$ cat src/rtl/exec_pipe_dpath_if.sv
// Bundle of entry, control, bypass and write-back signals for exec_pipe_dpath.
// The master modport drives the operation and lookups; the slave modport is the datapath.
interface exec_pipe_dpath_if #(
    parameter int WIDTH = 32
);
    logic             in_val;
    logic [1:0]       in_fn;
    logic [WIDTH-1:0] in_op1;
    logic [WIDTH-1:0] in_op2;
    logic [4:0]       in_waddr;
    logic             stall;
    logic             squash;
    logic [4:0]       byp_addr0;
    logic [4:0]       byp_addr1;
    logic             byp_hit0;
    logic             byp_hit1;
    logic [WIDTH-1:0] byp_data0;
    logic [WIDTH-1:0] byp_data1;
    logic             out_val;
    logic [4:0]       out_waddr;
    logic [WIDTH-1:0] out_data;
    logic             eq_X;

    modport master (
        output in_val, in_fn, in_op1, in_op2, in_waddr, stall, squash,
        output byp_addr0, byp_addr1,
        input  byp_hit0, byp_hit1, byp_data0, byp_data1,
        input  out_val, out_waddr, out_data, eq_X
    );

    modport slave (
        input  in_val, in_fn, in_op1, in_op2, in_waddr, stall, squash,
        input  byp_addr0, byp_addr1,
        output byp_hit0, byp_hit1, byp_data0, byp_data1,
        output out_val, out_waddr, out_data, eq_X
    );
endinterface

$ cat src/rtl/exec_pipe_dpath.sv
// Execute-stage result pipeline: ALU result, NSTAGES-deep hold/squash pipe, youngest-first bypass.
// Optional multiplier enabled by defining EXEC_PIPE_DPATH_MUL_EN; otherwise fn=2 yields 0.
module exec_pipe_dpath #(
    parameter int WIDTH   = 32,
    parameter int NSTAGES = 3
) (
    input logic                clk,
    input logic                rst,
    exec_pipe_dpath_if.slave   bus
);
    logic [NSTAGES-1:0]            r_val;
    logic [NSTAGES-1:0][4:0]       r_waddr;
    logic [NSTAGES-1:0][WIDTH-1:0] r_data;

    logic [WIDTH-1:0] w_result;
    logic             w_hit0;
    logic             w_hit1;
    logic [WIDTH-1:0] w_data0;
    logic [WIDTH-1:0] w_data1;

    // NOTE: every always_comb output gets a default first so no path can infer a latch.
    always_comb begin
        w_result = '0;
        case (bus.in_fn)
            2'd0: w_result = bus.in_op1 + bus.in_op2;
            2'd1: w_result = {{(WIDTH-1){1'b0}}, (bus.in_op1 == bus.in_op2)};
`ifdef EXEC_PIPE_DPATH_MUL_EN
            2'd2: w_result = bus.in_op1 * bus.in_op2;
`else
            2'd2: w_result = '0;
`endif
            2'd3: w_result = bus.in_op2;
        endcase
    end

    // NOTE: the data/address registers are reset too, because the write-back and
    // bypass outputs must read as zero straight out of reset, not just be marked invalid.
    // NOTE: sequential state uses non-blocking assignments so every stage samples
    // its predecessor's pre-edge value.
    always_ff @(posedge clk or posedge rst) begin
        if (rst) begin
            r_val   <= '0;
            r_waddr <= '0;
            r_data  <= '0;
        end else if (bus.stall) begin
            // Squash still kills the entry slot while everything else is frozen.
            if (bus.squash) r_val[0] <= 1'b0;
        end else begin
            r_val[0]   <= bus.in_val & ~bus.squash;
            r_waddr[0] <= bus.in_waddr;
            r_data[0]  <= w_result;
            for (int k = 1; k < NSTAGES; k++) begin
                r_val[k]   <= r_val[k-1];
                r_waddr[k] <= r_waddr[k-1];
                r_data[k]  <= r_data[k-1];
            end
        end
    end

    // Scan oldest to youngest so the lowest-index match overwrites older ones.
    always_comb begin
        w_hit0  = 1'b0;
        w_hit1  = 1'b0;
        w_data0 = '0;
        w_data1 = '0;
        for (int k = NSTAGES - 1; k >= 0; k--) begin
            if (r_val[k] && (r_waddr[k] != 5'd0) && (r_waddr[k] == bus.byp_addr0)) begin
                w_hit0  = 1'b1;
                w_data0 = r_data[k];
            end
            if (r_val[k] && (r_waddr[k] != 5'd0) && (r_waddr[k] == bus.byp_addr1)) begin
                w_hit1  = 1'b1;
                w_data1 = r_data[k];
            end
        end
    end

    assign bus.byp_hit0  = w_hit0;
    assign bus.byp_hit1  = w_hit1;
    assign bus.byp_data0 = w_data0;
    assign bus.byp_data1 = w_data1;
    assign bus.out_val   = r_val[NSTAGES-1] & ~bus.stall;
    assign bus.out_waddr = r_waddr[NSTAGES-1];
    assign bus.out_data  = r_data[NSTAGES-1];
    assign bus.eq_X      = r_data[0][0];
endmodule
$ cat src/flat_wrapper.sv
// flat-port wrapper written by rule: the top's interface ports become plain ports
module exec_pipe_dpath_flat 
#(
    parameter int WIDTH   = 32,
    parameter int NSTAGES = 3
)
  (clk, rst, bus_in_val, bus_in_fn, bus_in_op1, bus_in_op2, bus_in_waddr, bus_stall, bus_squash, bus_byp_addr0, bus_byp_addr1, bus_byp_hit0, bus_byp_hit1, bus_byp_data0, bus_byp_data1, bus_out_val, bus_out_waddr, bus_out_data, bus_eq_X);
  exec_pipe_dpath_if #(.WIDTH(WIDTH)) bus_i ();
  input logic clk;
  input logic rst;
  input wire logic [$bits(bus_i.in_val)-1:0] bus_in_val;
  input wire logic [$bits(bus_i.in_fn)-1:0] bus_in_fn;
  input wire logic [$bits(bus_i.in_op1)-1:0] bus_in_op1;
  input wire logic [$bits(bus_i.in_op2)-1:0] bus_in_op2;
  input wire logic [$bits(bus_i.in_waddr)-1:0] bus_in_waddr;
  input wire logic [$bits(bus_i.stall)-1:0] bus_stall;
  input wire logic [$bits(bus_i.squash)-1:0] bus_squash;
  input wire logic [$bits(bus_i.byp_addr0)-1:0] bus_byp_addr0;
  input wire logic [$bits(bus_i.byp_addr1)-1:0] bus_byp_addr1;
  output wire logic [$bits(bus_i.byp_hit0)-1:0] bus_byp_hit0;
  output wire logic [$bits(bus_i.byp_hit1)-1:0] bus_byp_hit1;
  output wire logic [$bits(bus_i.byp_data0)-1:0] bus_byp_data0;
  output wire logic [$bits(bus_i.byp_data1)-1:0] bus_byp_data1;
  output wire logic [$bits(bus_i.out_val)-1:0] bus_out_val;
  output wire logic [$bits(bus_i.out_waddr)-1:0] bus_out_waddr;
  output wire logic [$bits(bus_i.out_data)-1:0] bus_out_data;
  output wire logic [$bits(bus_i.eq_X)-1:0] bus_eq_X;
  assign bus_i.in_val = bus_in_val;
  assign bus_i.in_fn = bus_in_fn;
  assign bus_i.in_op1 = bus_in_op1;
  assign bus_i.in_op2 = bus_in_op2;
  assign bus_i.in_waddr = bus_in_waddr;
  assign bus_i.stall = bus_stall;
  assign bus_i.squash = bus_squash;
  assign bus_i.byp_addr0 = bus_byp_addr0;
  assign bus_i.byp_addr1 = bus_byp_addr1;
  assign bus_byp_hit0 = bus_i.byp_hit0;
  assign bus_byp_hit1 = bus_i.byp_hit1;
  assign bus_byp_data0 = bus_i.byp_data0;
  assign bus_byp_data1 = bus_i.byp_data1;
  assign bus_out_val = bus_i.out_val;
  assign bus_out_waddr = bus_i.out_waddr;
  assign bus_out_data = bus_i.out_data;
  assign bus_eq_X = bus_i.eq_X;
  exec_pipe_dpath #(.WIDTH(WIDTH), .NSTAGES(NSTAGES)) u_core (.clk(clk), .rst(rst), .bus(bus_i));
endmodule
$ cat config.mk
export PLATFORM = ihp-sg13g2
export DESIGN_NAME = exec_pipe_dpath_flat
export DESIGN_NICKNAME = d
export VERILOG_FILES = /design/src/rtl/exec_pipe_dpath_if.sv /design/src/rtl/exec_pipe_dpath.sv /design/src/flat_wrapper.sv
export SDC_FILE = /design/constraint.sdc
export NUM_CORES = 1
export LEC_CHECK = 0
export CORE_MARGIN = 25
export CORE_UTILIZATION = 58
export DETAILED_ROUTE_END_ITERATION = 6
export DONT_BUFFER_PORTS = 1
export PLACE_DENSITY = 0.82
export SLEW_MARGIN = 10
export SYNTH_ARGS = -nofsm -noshare
export SYNTH_HDL_FRONTEND = slang
export SYNTH_SLANG_ARGS = --single-unit
export TNS_END_PERCENT = 1
$ cat constraint.sdc
create_clock -name clk -period 2.35 [get_ports clk]
set_input_delay 0.1175 -clock clk [delete_from_list [all_inputs] [get_ports clk]]
set_output_delay 0.1175 -clock clk [all_outputs]
set_load 0.05 [all_outputs]
* Word level (Yosys, flattened, before mapping)
Index checks and enable logic that the tools add are counted.
Storage, ports and cells: register bits after elaboration 114, input port bits 86, output and inout port bits 105, word-level logic and storage cells 52
Cells by class: add/subtract/negate cells 1, equal/unequal tests 11, mux-type cells 15, bitwise gates (word level) 4, reductions and logical operators 13
Operators with widths (number):
- two-way mux 32 bit | 6
- one-hot mux 32 bit (4 select lines) | 1
- adder 32 bit | 1
- equality test 32 bit | 1
- equality test 5 bit | 6
- nonzero test 5 bit | 3
- logical AND 1 bit | 9
- two-way mux 1 bit | 8
- equality test 2 bit, second input constant | 2
- bitwise AND 1 bit | 2
- equality test 2 x 1 -> 1 bit, second input constant | 1
- zero test 2 bit | 1
- != test 2 x 1 -> 1 bit, second input constant | 1
- inverter 1 bit | 2

* Logic depth before layout (Yosys ltp)
Gate-level depths: netlist of the first run.
word-level depth 6, mapped depth 15, mapped depth without buffers 13

* Worst setup path after synthesis of the first run
No wires, ideal clock.
path kind input to register, from input bus_in_op1[9], to register u_core.r_data[31] (netlist name), setup time 0.127 ns, data arrival time 1.885 ns, required time 2.223 ns, slack 0.337 ns, cell stages on the path 14, path buffers 1, cells stage by stage xnor2_1 or4_1 and4_1 o21ai_1 buf_4 nand4_1 nand4_1 nand3b_1 a221oi_1 a221oi_1 o21ai_1 o21ai_1 xor2_1 o21ai_1
Between the ends: longest elaborated chain between the ends 2
Ends and longest elaborated chain:
- from (decl) | line flat_wrapper.sv:13 | input wire logic [$bits(bus_i.in_op1)-1:0] bus_in_op1;
- adder 32 bit | line exec_pipe_dpath.sv:25 | 2'd0: w_result = bus.in_op1 + bus.in_op2;
- one-hot mux 32 bit (4 select lines) | line exec_pipe_dpath.sv:24 | case (bus.in_fn)
- to (signal, indexed assignment) | line exec_pipe_dpath.sv:55 | r_data[k] <= r_data[k-1];
- to (decl) | line exec_pipe_dpath.sv:13 | logic [NSTAGES-1:0][WIDTH-1:0] r_data;
Every way passes these cells. A chain may end at the register's enable or synchronous reset.

* Worst setup path in the final report of the first run
from register u_core.r_waddr, in the netlist u_core.bus.out_waddr[1], to output bus_byp_data0[29]
Between the ends: longest elaborated chain between the ends 6, elaborated cells on any way between the ends 7, those cells by class 1 x eq/ne; 3 x mux; 3 x reduce/logical
Ends and longest elaborated chain:
- from (decl) | line exec_pipe_dpath.sv:12 | logic [NSTAGES-1:0][4:0] r_waddr;
- from (signal, indexed assignment) | line exec_pipe_dpath.sv:54 | r_waddr[k] <= r_waddr[k-1];
- nonzero test 5 bit | line exec_pipe_dpath.sv:67 | if (r_val[k] && (r_waddr[k] != 5'd0) && (r_waddr[k] == bus.byp_addr0)) begin
- logical AND 1 bit | line exec_pipe_dpath.sv:67
- logical AND 1 bit (*) | line exec_pipe_dpath.sv:67
- two-way mux 32 bit (*) (3 in a row) | line exec_pipe_dpath.sv:67
- to (decl) | line flat_wrapper.sv:22 | output wire logic [$bits(bus_i.byp_data0)-1:0] bus_byp_data0;
Every way passes the cells marked *; elsewhere a longest branch is shown, timed or not.

==> summary.txt, run 1 <==
PLACED DESIGN
------------------------------------------------------------------------------------------
Gp weighted congestion                                                              0.5860
Port bufs                                                                                0
Placement Setup Slack                                                            0.1785 ns
Number of placed instances, taps included                                              957
Detailed Place HPWL                                                               26360 µm

CRITICAL PATH
------------------------------------------------------------------------------------------
Critical Path End Type                                                         output port
Worst-path maximum fanout                                                                8
Reg2Reg Setup Slack                                                                1.08 ns
Endpoint of the worst-slack reg-to-reg timing path                            u_core.r_data[29]$_DFFE_PP0N_
Reg-to-Reg Start                                                              u_core.r_data[29]$_DFFE_PP0N_
Critical path data arrival time                                                    2.20 ns
Kind of critical path                                                           reg -> out
Master of the slowest instance on the critical path                           sg13g2_dfrbpq_1
Largest stage delay, worst path                                                    0.26 ns
Critical path cell sequence                                                   or4_1 -> o21ai_1 -> nor4_1 -> nand3_1 -> nor2_2 -> buf_2 -> buf_1 -> a22oi_1 -> o21ai_1 -> buf_2
Worst Path Required                                                                2.23 ns
Crit path launch type                                                                 flop
Cell depth of the worst flop-to-flop path                                                4

FLOORPLAN
------------------------------------------------------------------------------------------
Overall die width                                                                 205.1 µm
Number of primary I/O pins                                                             191
Die height                                                                        205.1 µm
Tap cell instance count                                                                  0
Die area                                                                         42060 µm²
Number of rows in the core area                                                         40
Effective utilization at floorplan                                                  59.70%
Std-Cell Core Area                                                               23370 µm²

LAYOUT
------------------------------------------------------------------------------------------
Antenna diode count                                                                      0
Share of layout cells above drive strength 1                                        9.381%
Area grow syn2layout                                                                22.06%
Number of non-filler instances in the completed layout                                1098
Layout fillers                                                                         968
Commonest non-fill, non-tap cells in the layout                               122 x sg13g2_buf_1, 114 x sg13g2_dfrbpq_1, 105 x sg13g2_o21ai_1
Sequential cell area in the final layout                                          5585 µm²
Most common cell after layout, fill and taps aside                            sg13g2_buf_1
Layout net count                                                                      1172
Total area of multi-input combinational cells                                     7414 µm²

GLOBAL ROUTING
------------------------------------------------------------------------------------------
Combined global-route utilization of all metal layers                               11.79%
Via count of the first global-routing pass                                            7441
Initial antenna violation count                                                          0
Metal3 Use GR                                                                       17.90%
Global-route wire length before repair                                            56900 µm
GRT busiest layer                                                                   Metal2
Metal2 track demand over resource                                                   29.60%
Congestion Overflow GR                                                                   0
Fraction of Metal4 tracks used by global routing                                    1.057%
Pin count of the biggest net entering global routing                                    63

SYNTH
------------------------------------------------------------------------------------------
Area fraction of the dominant cell type after synthesis                             40.04%
Area fraction in and, or, nand and nor cells after synthesis                        14.22%
Total number of yosys warnings                                                           1
Number of storage elements in the synthesis netlist                                    114
Part of the Yosys area used for sequential elements                                 40.04%
Cell type with the largest total area after synthesis                         sg13g2_dfrbpq_1
Post-Syn Area                                                                    13950 µm²
Average footprint of a synthesized cell                                          15.13 µm²
Xor/xnor share of the synthesized area                                              9.262%
Share of the synthesized area in compound gates (AO/OA/AOI/OAI)                     20.05%
Biggest area contributors in the synthesized netlist                          sg13g2_dfrbpq_1 40%, sg13g2_mux2_1 9.2%, sg13g2_o21ai_1 6.8%
Mux share of post-synthesis cell area                                               9.236%
Unique masters post-synth                                                               29
Largest family of logic cells by synthesized area                             compound AO/OA/AOI/OAI gates
Syn Inst Count                                                                         922
Post-synthesis net count                                                              1008

STA
------------------------------------------------------------------------------------------
Number of setup violations in the final report                                           0
Fmax achieved                                                                   0.4312 GHz
Worst hold-check slack                                                         -0.07174 ns
Share of the clock period used by the worst path                                    98.68%
Fin. max-slew vios                                                                       0
Final worst path period need                                                      2.319 ns
Final Hold Viols                                                                        27
Setup skew after layout                                                        0.008978 ns
Pins over their fanout limit                                                             1
Worst setup margin                                                              0.03094 ns
RSZ-0062 raised after global routing                                                   yes
Worst-margin pin slew                                                            0.5196 ns
Relative max-transition margin                                                      79.28%

CTS
------------------------------------------------------------------------------------------
Max Buffers Root-to-Sink                                                                 3
Clock latency reported for the late side of the worst-skew pair                    0.36 ns
TritonCTS clock tree                                                                 built
Clock edge transition at the registers on the reported setup and hold paths        0.03 ns
Buffer type at the clock tree root                                            sg13g2_buf_8
Clock Sink Count                                                                       114
CTS H-Tree Depth                                                                         5
Number of buffers created by CTS                                                        49

POWER AND IR DROP
------------------------------------------------------------------------------------------
Total power consumption of the routed design                                      7.015 mW
Clk pwr share                                                                        40.7%
Leakage                                                                           545.5 nW
Share of total power in sequential cells                                             48.1%
Maximum resistive drop on vdd                                                     4.319 mV
Power per cell area                                                           411.9 nW/µm²
Net Sw Frac                                                                         23.18%
Cell internal pwr                                                                 5.388 mW
Part of the total power dissipated in combinational logic                            11.2%
Net switching power                                                               1.626 mW

ROUTE
------------------------------------------------------------------------------------------
Detailed-route via count                                                              8098
Starting DRT DRC Count                                                                 833
Total Wirelength                                                                  39810 µm
1st-pass router iterations                                                               4
Antenna-violating nets left                                                              0
Routed wire length per instance                                                   36.26 µm
Count of unresolved DRC violations after routing                                         0
DR vias/cell                                                                         7.375

MIN PATH
------------------------------------------------------------------------------------------
Start point of the worst min-delay path                                          bus_stall
Cell depth of the worst hold path                                                        1
Worst min-delay path endpoint                                                 u_core.bus.out_data[4]$_DFFE_PP0N_
Hold WC Path Type                                                                in -> reg

STATUS
------------------------------------------------------------------------------------------
Outcome                                                                       complete, but fails checks
Violations in the final reports                                               negative hold slack, max-fanout violations

RUN
------------------------------------------------------------------------------------------
MaxCap Viol Count                                                                        0

-- repair_timing --
item	4_1_cts	5_1_grt
hold buffers	60	0
pin swaps	0	6
resized for setup	2	21
endpoints found under the hold margin	70	0
setup buffers	0	3
endpoints found under the setup margin	9	58
-- sequential cells by signal, summed over array words and instances (netlist names) --
| name | flops |
|---|---|
| u_core.bus.eq_X | 1 |
| u_core.bus.out_data | 32 |
| u_core.bus.out_waddr | 5 |
| u_core.r_data | 63 |
| u_core.r_val | 3 |
| u_core.r_waddr | 10 |
-- worst max-delay path, delay by kind of cell, from the launching register on --
family / cells / cell delay, ns
simple gates: 4 / 0.74
buf+inv: 3 / 0.51
flops: 1 / 0.26
compound gates: 3 / 0.33
-- per-layer routing --
layer   part of all wire (%)  wire length, µm
Metal2                    47            18820
Metal4                   9.1             3637
Metal5                  0.35              139
Metal3                    43            17220
-- power groups by stage --
stage	combinational (mW)	clock (mW)	sequential, mW
finish	0.784	2.85	3.38
global route	0.842	2.97	3.41
CTS	0.748	2.84	3.37
detailed placement	0.629	0	3.38
global placement	0.612	0	3.37
floorplan	0.775	0	3.12
-- Yosys cell counts --
library cell / instances
sg13g2_nand2b_1: 5
sg13g2_nand4_1: 13
sg13g2_nor2b_1: 11
sg13g2_nor4_2: 1
sg13g2_buf_1: 108
sg13g2_nor4_1: 10
sg13g2_a221oi_1: 37
sg13g2_and4_1: 1
sg13g2_nand2_1: 102
sg13g2_nand3b_1: 1
sg13g2_nand3_1: 19
sg13g2_nor3_1: 7
sg13g2_xnor2_1: 59
sg13g2_mux2_1: 71
sg13g2_buf_2: 7
sg13g2_a21o_1: 7
sg13g2_o21ai_1: 105
sg13g2_and2_1: 13
sg13g2_xor2_1: 30
sg13g2_inv_1: 26
sg13g2_or2_1: 8
sg13g2_dfrbpq_1: 114
sg13g2_or4_1: 4
sg13g2_nor2_1: 38
sg13g2_and3_1: 2
sg13g2_or3_1: 1
sg13g2_a21oi_1: 53
sg13g2_buf_4: 1
sg13g2_a22oi_1: 68
-- cell families (layout without fill, tap and decap cells) --
| group | after synthesis | after routing |
|---|---|---|
| flip-flops | 114 | 114 |
| AO/OA/AOI/OAI | 270 | 270 |
| multiplexers | 71 | 71 |
| buffers and inverters | 142 | 318 |
| XOR/XNOR | 89 | 89 |
| AND/OR/NAND/NOR | 236 | 236 |
-- worst max-delay path by stage --
stage / depth (start not counted) / to / from / slack [ns]
5_1_grt: 16 / u_core.r_data[27]$_DFFE_PP0N_ / bus_in_op2[13] / -0.11
3_5_place_dp: 13 / u_core.r_data[27]$_DFFE_PP0N_ / bus_in_op2[14] / 0.18
6_report: 10 / bus_byp_data0[29] / u_core.bus.out_waddr[1]$_DFFE_PP0N_ / 0.03
3_3_place_gp: 13 / u_core.r_data[27]$_DFFE_PP0N_ / bus_in_op2[14] / 0.26
4_1_cts: 9 / bus_byp_data1[15] / u_core.bus.out_waddr[2]$_DFFE_PP0N_ / 0.006
2_1_floorplan: 1 / u_core.bus.eq_X$_DFFE_PP0N_ / rst / 0.07
-- cell type report --
class                           count  area share (%)
Clock buffer                       49           8.833
Sequential cell                   114           32.80
Timing Repair Buffer              229           13.55
Multi-Input combinational cell    666           43.54
Inverter                           26          0.8311
Clock inverter                     14          0.4475
-- through the flow --
step	cell area, µm²	setup TNS [ns]	utilization, %
2_1_floorplan	13950	0	-
5_1_grt	17030	-0.4079	72.86
4_1_cts	16820	0	72.00
6_report	17030	0	72.86
3_5_place_dp	14250	0	60.99
3_3_place_gp	14250	0	60.99
Power figures use the tool's default switching activity.
==> run 2: changes to the inputs <==
Settings changed: CELL_PAD_IN_SITES_DETAIL_PLACEMENT set to 0, CELL_PAD_IN_SITES_GLOBAL_PLACEMENT set to 1, CORE_UTILIZATION 58 to 45.
==> run 2 against run 1 <==
The flow still finishes with violations (negative hold slack, max-fanout violations). Clock skew decreased by 0.0030 ns. Worst setup slack improved by 0.080 ns. Highest routed layer unchanged. Critical endpoint is now bus_byp_data1[15]. Critical path depth decreased by 1. Hold slack improved by 0.032 ns. First-iteration DRC count decreased by 38%. Flip-flop and latch count unchanged.
==> summary.txt, run 2 (synthesized netlist as in run 1, its figures left out) <==
STATUS
------------------------------------------------------------------------------------------
Outcome                                                                       complete, but fails checks
Violations in the final reports                                               negative hold slack, max-fanout violations

CRITICAL PATH
------------------------------------------------------------------------------------------
Reg-to-Reg Start                                                              u_core.bus.eq_X$_DFFE_PP0N_
Largest stage delay, worst path                                                    0.25 ns   about the same
Kind of critical path                                                           reg -> out
Worst Path Required                                                                2.23 ns   about the same
Crit path launch type                                                                 flop
Critical path cell sequence                                                   or4_1 -> o21ai_1 -> nor4_1 -> nand3_1 -> nor2_2 -> buf_1 -> a221oi_1 -> a21oi_1 -> buf_1
Master of the slowest instance on the critical path                           sg13g2_dfrbpq_1
Endpoint of the worst-slack reg-to-reg timing path                            u_core.bus.eq_X$_DFFE_PP0N_
Worst-path maximum fanout                                                                8   unchanged
Reg2Reg Setup Slack                                                                1.22 ns   +0.14 ns
Most frequent cell on the critical path                                       sg13g2_buf_1
Critical path data arrival time                                                    2.12 ns   -0.08 ns
Critical Path End Type                                                         output port
Cell depth of the worst flop-to-flop path                                                3   -1

PLACED DESIGN
------------------------------------------------------------------------------------------
Detailed Place HPWL                                                               27500 µm   +4.3%
Placement Setup Slack                                                            0.1480 ns   -0.03052 ns
Port bufs                                                                                0   unchanged
Gp weighted congestion                                                              0.5732   -2.2%
Post-placement cell area                                                         14200 µm²   -0.34%
Number of placed instances, taps included                                              946   -1.1%

STA
------------------------------------------------------------------------------------------
Setup skew after layout                                                        0.006002 ns   -0.002976 ns
Relative max-transition margin                                                      78.97%   -0.31 points
Worst-margin pin slew                                                            0.5274 ns   +0.007839 ns
Share of the clock period used by the worst path                                    95.26%   -3.4 points
Worst setup margin                                                               0.1114 ns   +0.08048 ns
Final Hold Viols                                                                         4   -85%
Number of setup violations in the final report                                           0   unchanged
Fmax achieved                                                                   0.4467 GHz   +3.6%
Pins over their fanout limit                                                             1   unchanged
Fin. max-slew vios                                                                       0   unchanged
Final worst path period need                                                      2.239 ns   -0.08048 ns
Worst hold-check slack                                                         -0.03983 ns   +0.03191 ns

LAYOUT
------------------------------------------------------------------------------------------
Number of non-filler instances in the completed layout                                1091   -0.64%
Flip-flop count of the largest register after layout                                    63   unchanged
Total area of multi-input combinational cells                                     7414 µm²   unchanged
Layout fillers                                                                        1619   +67%
Antenna diode count                                                                      0   unchanged
Register with the most flip-flops                                             u_core.r_data
Area grow syn2layout                                                                22.06%   unchanged
Layout net count                                                                      1165   -0.60%
Commonest non-fill, non-tap cells in the layout                               114 x sg13g2_dfrbpq_1, 105 x sg13g2_o21ai_1, 104 x sg13g2_buf_1
Most common cell after layout, fill and taps aside                            sg13g2_dfrbpq_1
Design Area, Final                                                               17030 µm²   unchanged
Share of layout cells above drive strength 1                                        10.17%   +0.79 points
End-of-flow core utilization                                                        55.90%   -17 points
Sequential cell area in the final layout                                          5585 µm²   unchanged

ROUTE
------------------------------------------------------------------------------------------
DR vias/cell                                                                         6.900   -6.4%
Starting DRT DRC Count                                                                 518   -38%
1st-pass router iterations                                                               5   +1
Top Layer Used                                                                      Metal5
Total Wirelength                                                                  37610 µm   -5.5%
Antenna-violating nets left                                                              0   unchanged
Wire length on Metal3                                                             17050 µm   -1.0%
Routed wire length per instance                                                   34.47 µm   -4.9%
Detailed-route via count                                                              7528   -7.0%
Wire length on Metal2                                                             18550 µm   -1.4%
DR WL Metal4                                                                       1994 µm   -45%
Count of unresolved DRC violations after routing                                         0   unchanged

FLOORPLAN
------------------------------------------------------------------------------------------
Number of primary I/O pins                                                             191   unchanged
Overall die width                                                                 226.1 µm   +10%
Effective utilization at floorplan                                                  45.80%   -14 points
Die height                                                                        226.1 µm   +10%
Number of rows in the core area                                                         46   +15%
Die area                                                                         51110 µm²   +22%
Tap cell instance count                                                                  0   unchanged
Std-Cell Core Area                                                               30460 µm²   +30%

RUN
------------------------------------------------------------------------------------------
MaxCap Viol Count                                                                        0   unchanged

GLOBAL ROUTING
------------------------------------------------------------------------------------------
Via count of the first global-routing pass                                            7194   -3.3%
Combined global-route utilization of all metal layers                               9.355%   -2.4 points
Global-route wire length before repair                                            54150 µm   -4.8%
Pin count of the biggest net entering global routing                                    49   -22%
Initial antenna violation count                                                          0   unchanged
Congestion Overflow GR                                                                   0   unchanged

CTS
------------------------------------------------------------------------------------------
Clock Sink Count                                                                       114   unchanged
Clock edge transition at the registers on the reported setup and hold paths        0.02 ns   about the same
Clock latency reported for the late side of the worst-skew pair                    0.36 ns   about the same
Max Buffers Root-to-Sink                                                                 3   unchanged
TritonCTS clock tree                                                                 built
Buffer type at the clock tree root                                            sg13g2_buf_8
CTS H-Tree Depth                                                                         5   unchanged
Number of buffers created by CTS                                                        49   unchanged

POWER AND IR DROP
------------------------------------------------------------------------------------------
Power per cell area                                                           408.4 nW/µm²   -0.86%
Leakage                                                                           970.4 nW   +78%
Maximum resistive drop on vdd                                                     4.663 mV   +8.0%

MIN PATH
------------------------------------------------------------------------------------------
Start point of the worst min-delay path                                          bus_stall
Cell depth of the worst hold path                                                        2   +1
Hold WC Path Type                                                                in -> reg
Worst min-delay path endpoint                                                 u_core.r_data[17]$_DFFE_PP0N_

[run 2: cell types whose count changed in the layout (fill, tap and decap cells not counted)]
cell / previous run / this run
sg13g2_buf_1: 122 / 104
sg13g2_buf_4: 3 / 2
sg13g2_buf_2: 44 / 52
sg13g2_buf_8: 33 / 34
sg13g2_dlygate4sd3_1: 60 / 63
[run 2: power breakdown]
group	switching, mW	internal [mW]
registers	0.383	2.98
logic	0.388	0.386
clock network	0.790	2.03
total	1.56	5.39
[run 2: what timing repair did]
action,CTS,global route
hold endpoints to repair,52,2
setup endpoints to repair,0,53
hold buffers,61,2
setup buffers,0,1
resized for setup,0,17
[run 2: worst max-delay path by stage]
stage / from / endpoint / slack (ns) / depth (start not counted)
finish: u_core.bus.out_waddr[2]$_DFFE_PP0N_ / bus_byp_data1[15] / 0.11 / 9
global route: u_core.r_waddr[5]$_DFFE_PP0N_ / bus_byp_data1[2] / -0.004 / 9
CTS: u_core.r_waddr[5]$_DFFE_PP0N_ / bus_byp_data1[10] / 0.02 / 9
detailed placement: bus_in_op2[1] / u_core.r_data[27]$_DFFE_PP0N_ / 0.15 / 14
global placement: bus_in_op2[1] / u_core.r_data[27]$_DFFE_PP0N_ / 0.19 / 14
floorplan: rst / u_core.bus.eq_X$_DFFE_PP0N_ / 0.07 / 1
[run 2: worst max-delay path: cells and delay by family, from the launching register on]
| kind | cells | cell delay, ns |
|---|---|---|
| AO/OA/AOI/OAI | 3 | 0.32 |
| flip-flops | 1 | 0.25 |
| AND/OR/NAND/NOR | 4 | 0.74 |
| buffers and inverters | 2 | 0.45 |
[run 2: layout make-up]
cell class / count / share of cell area [%]
multi-input cells: 666 / 43.54
flip-flops and latches: 114 / 32.80
repair buffers: 222 / 13.55
clock buffers: 49 / 8.833
inverters: 26 / 0.8311
clock inverters: 14 / 0.4475
[run 2: layer usage]
layer | vias up | track usage, %
Metal1 | 3674 | -
Metal2 | 3542 | 23.24
Metal3 | 308 | 14.84
Metal4 | 4 | 0.2568
Metal5 | - | 0
[run 2: through the flow]
step	total power, mW	TNS (ns)
2_1_floorplan	3.895	0
3_3_place_gp	3.999	0
3_5_place_dp	4.020	0
4_1_cts	6.962	0
5_1_grt	7.180	-0.005819
6_report	6.955	0
